$ cat config.mk
export PLATFORM = asap7
export DESIGN_NAME = demux_4
export DESIGN_NICKNAME = d
export VERILOG_FILES = /design/src/rtl/demux_4.sv
export SDC_FILE = /design/constraint.sdc
export NUM_CORES = 1
export LEC_CHECK = 0
export BUFFER_PORTS_ARGS = -buffer_cell BUFx3_ASAP7_75t_R
export CAP_MARGIN = 10
export CELL_PAD_IN_SITES_DETAIL_PLACEMENT = 2
export CELL_PAD_IN_SITES_GLOBAL_PLACEMENT = 2
export CORE_ASPECT_RATIO = 1.4
export CORE_MARGIN = 1
export CORE_UTILIZATION = 38
export CORNER = WC
export CTS_CLUSTER_DIAMETER = 40
export DETAILED_ROUTE_END_ITERATION = 16
export PLACE_DENSITY = 0.9
export SETUP_SLACK_MARGIN = 5.0
export SLEW_MARGIN = 20
export SYNTH_ARGS = -nofsm -noshare
export SYNTH_HDL_FRONTEND = slang
export SYNTH_SLANG_ARGS = --single-unit
$ cat constraint.sdc
# times in ps, capacitances in fF
create_clock -name clk -period 910 [get_ports clk]
set_clock_uncertainty 20 [all_clocks]
set_input_delay 91 -clock clk [delete_from_list [all_inputs] [get_ports clk]]
set_output_delay 91 -clock clk [all_outputs]
set_load 2 [all_outputs]
$ cat src/rtl/demux_4.sv
// Registered 1-to-4 demultiplexer: one valid/ready producer steered by `select`
// into four single-entry holding registers, each with its own valid/ready drain.
module demux_4 #(
  parameter int unsigned width = 32
) (
  input  logic             clk,
  input  logic             rst_n,
  input  logic [width-1:0] data_in,
  input  logic [1:0]       select,
  input  logic             in_valid,
  output logic             in_ready,
  output logic [width-1:0] data_0,
  output logic [width-1:0] data_1,
  output logic [width-1:0] data_2,
  output logic [width-1:0] data_3,
  output logic             valid_0,
  output logic             valid_1,
  output logic             valid_2,
  output logic             valid_3,
  input  logic             ready_0,
  input  logic             ready_1,
  input  logic             ready_2,
  input  logic             ready_3,
  output logic [2:0]       occupancy
);

  localparam int unsigned NUM_CH = 4;

  logic [NUM_CH-1:0] valid_q;
  logic [NUM_CH-1:0] valid_d;
  logic [width-1:0]  data_q [NUM_CH];
  logic [width-1:0]  data_d [NUM_CH];

  logic [NUM_CH-1:0] ready_vec_c;
  logic [NUM_CH-1:0] drain_c;
  logic [NUM_CH-1:0] load_c;
  logic              accept_c;

  // Handshake decode: input readiness depends only on the addressed channel.
  always_comb begin
    ready_vec_c = {ready_3, ready_2, ready_1, ready_0};
    in_ready    = !valid_q[select] | ready_vec_c[select];
    accept_c    = in_valid & in_ready;
    drain_c     = valid_q & ready_vec_c;
    load_c      = accept_c ? (NUM_CH'(1) << select) : '0;
  end

  // Next state per channel: a load wins over a same-cycle drain; drains keep data.
  always_comb begin
    valid_d = valid_q;
    data_d  = data_q;
    for (int i = 0; i < NUM_CH; i++) begin
      if (load_c[i]) begin
        data_d[i]  = data_in;
        valid_d[i] = 1'b1;
      end else if (drain_c[i]) begin
        valid_d[i] = 1'b0;
      end
    end
  end

  // Holding registers with asynchronous clear.
  always_ff @(posedge clk or negedge rst_n) begin
    if (!rst_n) begin
      valid_q <= '0;
      for (int i = 0; i < NUM_CH; i++) begin
        data_q[i] <= '0;
      end
    end else begin
      valid_q <= valid_d;
      for (int i = 0; i < NUM_CH; i++) begin
        data_q[i] <= data_d[i];
      end
    end
  end

  // Output mapping and occupancy count from the registered valids.
  always_comb begin
    data_0    = data_q[0];
    data_1    = data_q[1];
    data_2    = data_q[2];
    data_3    = data_q[3];
    valid_0   = valid_q[0];
    valid_1   = valid_q[1];
    valid_2   = valid_q[2];
    valid_3   = valid_q[3];
    occupancy = 3'(valid_q[0]) + 3'(valid_q[1]) + 3'(valid_q[2]) + 3'(valid_q[3]);
  end

endmodule

## Word-level counts from Yosys, hierarchy flattened

Index checks and enable logic that the tools add are counted.

- Input port bits: 41
- Register bits after elaboration: 132

- Multiplexer cells: 13
- Shift-type cells: 1
- $add $sub $neg: 3
- Bitwise operators: 3
- Magnitude comparators: 1
- Reduce and logical (&&, ||, !) cells: 5

Operators by type and width:

| kind | count |
|---|---|
| two-way mux 1 bit | 10 |
| nonzero test 2 bit | 4 |
| bitwise AND 4 bit | 1 |
| binary-select mux 1 bit (select 2 bit) | 2 |
| two-way mux 4 bit | 1 |
| left shift 1 x 2 -> 4 bit, first input constant | 1 |
| adder 2 x 1 -> 3 bit | 1 |
| adder 3 x 1 -> 3 bit | 1 |
| less-than comparator 2 x 3 -> 1 bit, second input constant | 1 |
| adder 1 x 1 -> 2 bit | 1 |
| bitwise AND 1 bit | 1 |
| logical NOT 1 bit | 1 |
| OR 1 bit | 1 |

## Logic depth before layout (Yosys ltp)

Gate-level depths: netlist of run 1.

- Depth in word-level cells: 7
- Gate-level depth with buffers: 5

## Worst setup path after synthesis of run 1

OpenSTA, ideal clock, no wires.

- Path type: register to output
- Start: register valid_q[0]
- End: output port occupancy[1]
- Path buffers: 0
- Stages on the path, launching flop included: 6
- Arrival time: 367.9 ps
- Required time: 799.0 ps
- Setup slack: 431.1 ps
- Cells stage by stage: DFFASRHQNx1 INVx1 FAx1 OR3x1 INVx1 NOR2x1

- Word-level cells in the longest chain between the ends: 3

Ends and longest elaborated chain:

| element | RTL line | source |
|---|---|---|
| start, declared | 29 | `logic [NUM_CH-1:0] valid_q;` |
| start signal, assigned | 70 | `valid_q <= valid_d;` |
| adder 1 x 1 -> 2 bit | 87 | `occupancy = 3'(valid_q[0]) + 3'(valid_q[1]) + 3'(valid_q[2]) + 3'(valid_q[3]);` |
| adder 2 x 1 -> 3 bit | 87 |  |
| adder 3 x 1 -> 3 bit | 87 |  |
| end, declared | 24 | `output logic [2:0] occupancy` |

No other way between the ends.

## Final worst setup path of run 1

- Start: register valid_q[1]
- End: output port occupancy[1]

The elaborated chain is that of the path after synthesis.

==> results of run 1 <==
cell type report:
class                           count  area (sq um)
Tie cell                          132          5.77
Multi-Input combinational cell    281          29.3
Tap cell                          134          3.91
Sequential cell                   132          50.0
Timing Repair Buffer              228          19.4
Clock buffer                       27          5.03
Inverter                          137          6.04
Clock inverter                      5         0.394
Fill cell                        1566           114
synth_stat cells, drive strengths merged:
library cell and number:
AOI21 64, INV 137, AO21 66, TIEHI 1, OR3 3, OR2 4, FA 1, OA211 3
OR5 32, AND2 2, OA21 66, NAND2 1, BUF 50, OR4 32, NOR2 3, XOR2 1
DFFASRHQN 132, OAI21 1, AND4 2
cells by family after synthesis:
| kind of cell | after synthesis |
|---|---|
| AO/OA/AOI/OAI | 200 |
| flip-flops | 132 |
| XOR/XNOR | 1 |
| adder cells (fa/ha/maj) | 1 |
| other | 1 |
| AND/OR/NAND/NOR | 79 |
| buffers and inverters | 187 |
through the flow:
stage | total power [uW] | instance area [sq um] | std cells | hold WS (ps)
floorplan | 245 | 95.4 | 732 | 42.8
global placement | 301 | 111 | 1001 | 86.3
detailed placement | 304 | 111 | 1003 | 86.2
CTS | 448 | 119 | 1072 | 2.06
global route | 461 | 120 | 1076 | 0.545
finish | 448 | 120 | 1076 | 7.90
state kept, by name, indices dropped and copies added, names as in the netlist:
register,count
data_2,32
valid_q,4
data_0,32
data_1,32
data_3,32
power by group through the flow:
stage | sequential [uW] | combinational, uW | clock (uW)
finish | 167 | 137 | 144
global route | 169 | 144 | 149
CTS | 167 | 137 | 144
detailed placement | 169 | 134 | 0
global placement | 169 | 132 | 0
floorplan | 167 | 78.4 | 0
timing repair:
item / in CTS / in global routing
endpoints found under the hold margin: 121 / 2
hold buffers: 37 / 2
setup endpoints to repair: 0 / 0
final timing paths:
kind	cells past startpoint	from	end
max in group asynchronous	4	rst_n	data_0[3]$_DFFE_PN0P_
max	6	valid_q[1]$_DFFE_PN0P_	occupancy[1]
min	3	data_in[11]	data_1[11]$_DFFE_PN0P_
max reg2reg	4	valid_q[2]$_DFFE_PN0P_	data_2[5]$_DFFE_PN0P_
min in group asynchronous	3	rst_n	data_3[17]$_DFFE_PN0P_
min reg2reg	2	data_0[29]$_DFFE_PN0P_	data_0[29]$_DFFE_PN0P_
routing by layer:
layer	up-vias	wire length, um	GRT usage
M1	2518	-	-
M2	4070	915	0.224
M3	521	1510	0.252
M4	123	250	0.0341
M5	2	107	0.0342
M6	0	0	0
M7	-	0	0
critical path, delay by kind of cell, from the launching register on:
kind / cells / cell delay (ps)
buffers and inverters: 3 / 98
adders and majority gates: 1 / 117
and+or+nand+nor: 2 / 80
DFF: 1 / 98
==> impl_metrics.json, run 1 <==
{
  "finalMaxSlewViolations": 0,
  "synth_xor_area_frac": 0.00179,
  "fin_tns_setup_ps": 0,
  "vias": 7234,
  "setup_violations": 0,
  "final_util": 0.514,
  "intPower_uw": 309,
  "final_cell_mix": "BUFx3 (176), INVx1 (135), DFFASRHQNx1 (132), TIEHIx1 (132)",
  "combPwrFrac": 0.306,
  "cpMostUsedCell": "INVx1",
  "path_cells": "INVx1, FAx1, OR3x1, INVx1, NOR2x1, BUFx3",
  "cp.required_ps": 799,
  "synthAdderAreaFrac": 0.00228,
  "synth_compound_area_frac": 0.228,
  "arrival_ps": 520,
  "place_hpwl_um": 1890,
  "netlist_area_sq_um": 89.7,
  "rsz0062_at_grt": "no",
  "ys_ff_latch": 132,
  "die_x_um": 15.0,
  "grt_util_all_layers": 0.112,
  "clk_path_buf_depth": 2,
  "dpl_worst_slack_ps": 288,
  "critPathKind": "flop to output pin",
  "layout_commonest_cell": "BUFx3",
  "die_h_um": 20.2,
  "peakVddDrop_uv": 1100,
  "synth_comb_area_leader": "compound AO/OA/AOI/OAI gates",
  "final_layout_size_suffix_gt1_frac": 0.360,
  "switching_share": 0.308,
  "drtPass1Iterations": 4,
  "cts_buffers": 17,
  "clkSinkCount": 132,
  "place.gp.congestion": 0.547,
  "yosys-top-cells-area": "DFFASRHQNx1 (56%), AOI21x1 (8.3%), OA21x2 (7.5%)",
  "max_slew_margin": 0.194,
  "port_buffers": 176,
  "syn2layout_area_growth_pct": 33.6,
  "cts-root-buf": "BUFx4",
  "antenna_left": 0,
  "cp-start-kind": "flop",
  "synth-simple-area-share": 0.0944,
  "hold_viol": 0,
  "yosys.area.top_type": "DFFASRHQNx1",
  "p_sw_uw": 138,
  "grt_overflow_total": 0,
  "ff2ff_setup_slack_ps": 453,
  "grt_pass1_vias": 7067,
  "seq_power_share": 0.373,
  "die_area_sq_um": 302,
  "endpoint_kind": "output pin",
  "hold_path.class": "input pin to flop",
  "syn_area_per_cell_sq_um": 0.149,
  "syn_inst": 601,
  "core_sq_um": 233,
  "worst_slack_ps": 279,
  "initial_core_util": 0.384,
  "ys_types": 24,
  "drv_cap": 0,
  "outcome": "complete, no violations",
  "layout_min_cycle_time_ps": 631,
  "grt_pass1_wl_um": 4170,
  "period_share": 0.693,
  "drt_iter0_markers": 129,
  "cpPeakStageDelay_ps": 117,
  "h-tree-depth": 4,
  "seq_area_frac_synth": 0.558,
  "clk_pin_slew_ps": 22,
  "yosys.area.top_type_share": 0.558,
  "cts_resized": 0,
  "tightest_slew_ps": 258,
  "ioPinCount": 177,
  "cp_slowest_cell": "FAx1",
  "p_leak_uw": 1.12,
  "grt_max_degree": 78,
  "fin_nets": 971,
  "cts_tree": "built",
  "p_per_area_nw_per_um2": 3740,
  "viasPerCell": 6.72,
  "crit_path_max_fanout": 3,
  "routed_wl_um": 2780,
  "rows": 67,
  "num_antenna_cells": 0,
  "clock_latency_ps": 125,
  "fmax_mhz": 1590,
  "post-cts-setup-buffer-count": 0,
  "remaining_drc_errors": 0,
  "clock_power_share": 0.321,
  "wl_per_cell_um": 2.59,
  "synth-warning-count": 1
}
Note: power is estimated with default switching activity, not from simulation.
==> run 2, diff against run 1 <==
CORE_UTILIZATION = 32   (was 38)
PLACE_DENSITY = 0.82   (was 0.9)
clock period = 530 ps   (was 910 ps; I/O delays follow)
==> run 2 against run 1 <==
  * The flow now finishes with violations (negative setup slack)
  * Power increased by 75%
  * Global-route usage decreased by 0.53 points
  * Largest power group unchanged
  * Sequential power increased by 71%
  * Final area increased by 6.7%
  * Clock-buffer cell count decreased by 1
  * Worst hold slack improved by 2.1 ps
  * Core utilization decreased by 5.3 points
  * Via count increased by 7.2%
  * First-iteration DRC count increased by 0.78%
  * Non-clock buffer count increased by 104
==> impl_metrics.json, run 2 (synthesis results as in run 1) <==
{
  "outcome": "complete, but fails checks",
  "violations": "negative setup slack",
  "antenna_left": 0,
  "hold_depth": 4,
  "rsz0062_at_grt": "yes",
  "grt_pass1_vias": 7565,
  "m2_length_um": 1070,
  "place_hpwl_um": 1910,
  "port_buffers": 176,
  "grt_max_degree": 66,
  "peakVddDrop_uv": 1850,
  "cpMostUsedCell": "BUFx3",
  "vias": 7753,
  "crit_path_max_fanout": 3,
  "h-tree-depth": 4,
  "viasPerCell": 6.50,
  "cts-root-buf": "BUFx4",
  "worst_slack_ps": -25.9,
  "finalMaxSlewViolations": 0,
  "layout_commonest_cell": "BUFx3",
  "cp.required_ps": 457,
  "wl_m4_um": 244,
  "clock_latency_ps": 124,
  "num_antenna_cells": 0,
  "final_cell_mix": "BUFx3 (179), BUFx2 (149), DFFASRHQNx1 (132), TIEHIx1 (132), INVx1 (131)",
  "initial_core_util": 0.323,
  "ff2ff_setup_slack_ps": 70,
  "setup_violations": 3,
  "drv_cap": 0,
  "grt_pass1_wl_um": 4620,
  "max_slew_margin": 0.312,
  "clk_path_buf_depth": 2,
  "arrival_ps": 483,
  "cpPeakStageDelay_ps": 108,
  "stdcell_count": 1192,
  "r2r_cells": 4,
  "endpoint_kind": "output pin",
  "critPathKind": "flop to output pin",
  "wl_per_cell_um": 2.62,
  "routed_wl_um": 3120,
  "p_sw_uw": 243,
  "path_cells": "INVx2, FAx1, BUFx3, OA21x2, NOR2x1, BUFx3",
  "cp_slowest_cell": "DFFASRHQNx1",
  "fin_nets": 1075,
  "hold_path.class": "input pin to flop",
  "die_h_um": 21.8,
  "switching_share": 0.310,
  "dr_wl_m3_um": 1730,
  "reg2reg_to": "data_3[0]$_DFFE_PN0P_",
  "holdPathEnd": "data_3[28]$_DFFE_PN0P_",
  "hold_viol": 0,
  "seq_power_share": 0.365,
  "cts_buffers": 17,
  "grt_util_all_layers": 0.107,
  "ioPinCount": 177,
  "remaining_drc_errors": 0,
  "die_area_sq_um": 352,
  "clkSinkCount": 132,
  "fin_tns_setup_ps": -46.1,
  "fmax_mhz": 1800,
  "die_x_um": 16.2,
  "min_from": "data_in[28]",
  "cts_tree": "built",
  "period_share": 1.05,
  "grt_overflow_total": 0,
  "layout_min_cycle_time_ps": 556,
  "p_per_area_nw_per_um2": 6130,
  "dp_cells": 1022,
  "cp-start-kind": "flop",
  "worstReg2RegStart": "valid_q[3]$_DFFE_PN0P_",
  "drt_iter0_markers": 130,
  "place.gp.congestion": 0.544,
  "critPathTopFamily": "flip-flops",
  "rows": 73,
  "syn2layout_area_growth_pct": 42.6,
  "final_layout_size_suffix_gt1_frac": 0.427,
  "combPwrFrac": 0.326,
  "tightest_slew_ps": 220,
  "drtPass1Iterations": 3,
  "clk_pin_slew_ps": 22,
  "clock_power_share": 0.309,
  "p_leak_uw": 1.23,
  "core_sq_um": 278,
  "critPathBufInv": 3,
  "intPower_uw": 540
}
## run 2: repair_timing
item | in CTS | in global routing
gates cloned | 0 | 0
hold buffers | 124 | 7
hold endpoints to repair | 195 | 12
setup buffers | 4 | 3
pin swaps | 2 | 3
setup endpoints to repair | 3 | 4
## run 2: power groups by stage
stage	combinational, uW	clock (uW)	sequential (uW)
floorplan	134	0	286
global placement	230	0	289
detailed placement	232	0	290
CTS	254	243	286
global route	269	252	289
finish	256	242	286
## run 2: layout make-up
| type | count | area (sq um) |
|---|---|---|
| clock inverter | 6 | 0.437 |
| multi-input combinational | 281 | 29.3 |
| sequential | 132 | 50.0 |
| clock buffer | 26 | 4.86 |
| inverter | 137 | 6.09 |
| tap | 146 | 4.26 |
| tie | 132 | 5.77 |
| fill | 1827 | 150 |
| timing repair buffer | 332 | 27.2 |
## run 2: worst min-delay path, stage by stage
cell and delay (ps):
BUFx2 24, BUFx3 31, BUFx2 36, AO21x1 32
## run 2: worst max-delay path by stage
stage / start / endpoint / cells after the start
after floorplan: valid_q[0]$_DFFE_PN0P_ / occupancy[1] / 5
after global placement: valid_q[0]$_DFFE_PN0P_ / occupancy[1] / 6
after detailed placement: valid_q[1]$_DFFE_PN0P_ / occupancy[1] / 6
after CTS: valid_q[3]$_DFFE_PN0P_ / occupancy[1] / 6
after global routing: valid_q[3]$_DFFE_PN0P_ / occupancy[1] / 6
final: valid_q[3]$_DFFE_PN0P_ / occupancy[1] / 6
## run 2: metrics by stage
stage	cell area [sq um]	hold WS, ps	total power (uW)	setup slack, ps	utilization
after floorplan	95.4	4.75	420	89.1	-
after global placement	112	72.1	519	77.5	0.405
after detailed placement	112	72.2	522	66.8	0.405
after CTS	127	0.141	783	-14.3	0.458
after global routing	128	2.29	810	-47.6	0.461
final	128	10.0	784	-25.9	0.461
## run 2: layer usage
metal  up-vias  track usage  part of all wire
M2        4408        0.213              0.34
M6           0            0                 0
M4         100       0.0343             0.078
M1        2726            -                 -
M7           -            0                 0
M5           0       0.0260             0.027
M3         519        0.244              0.55
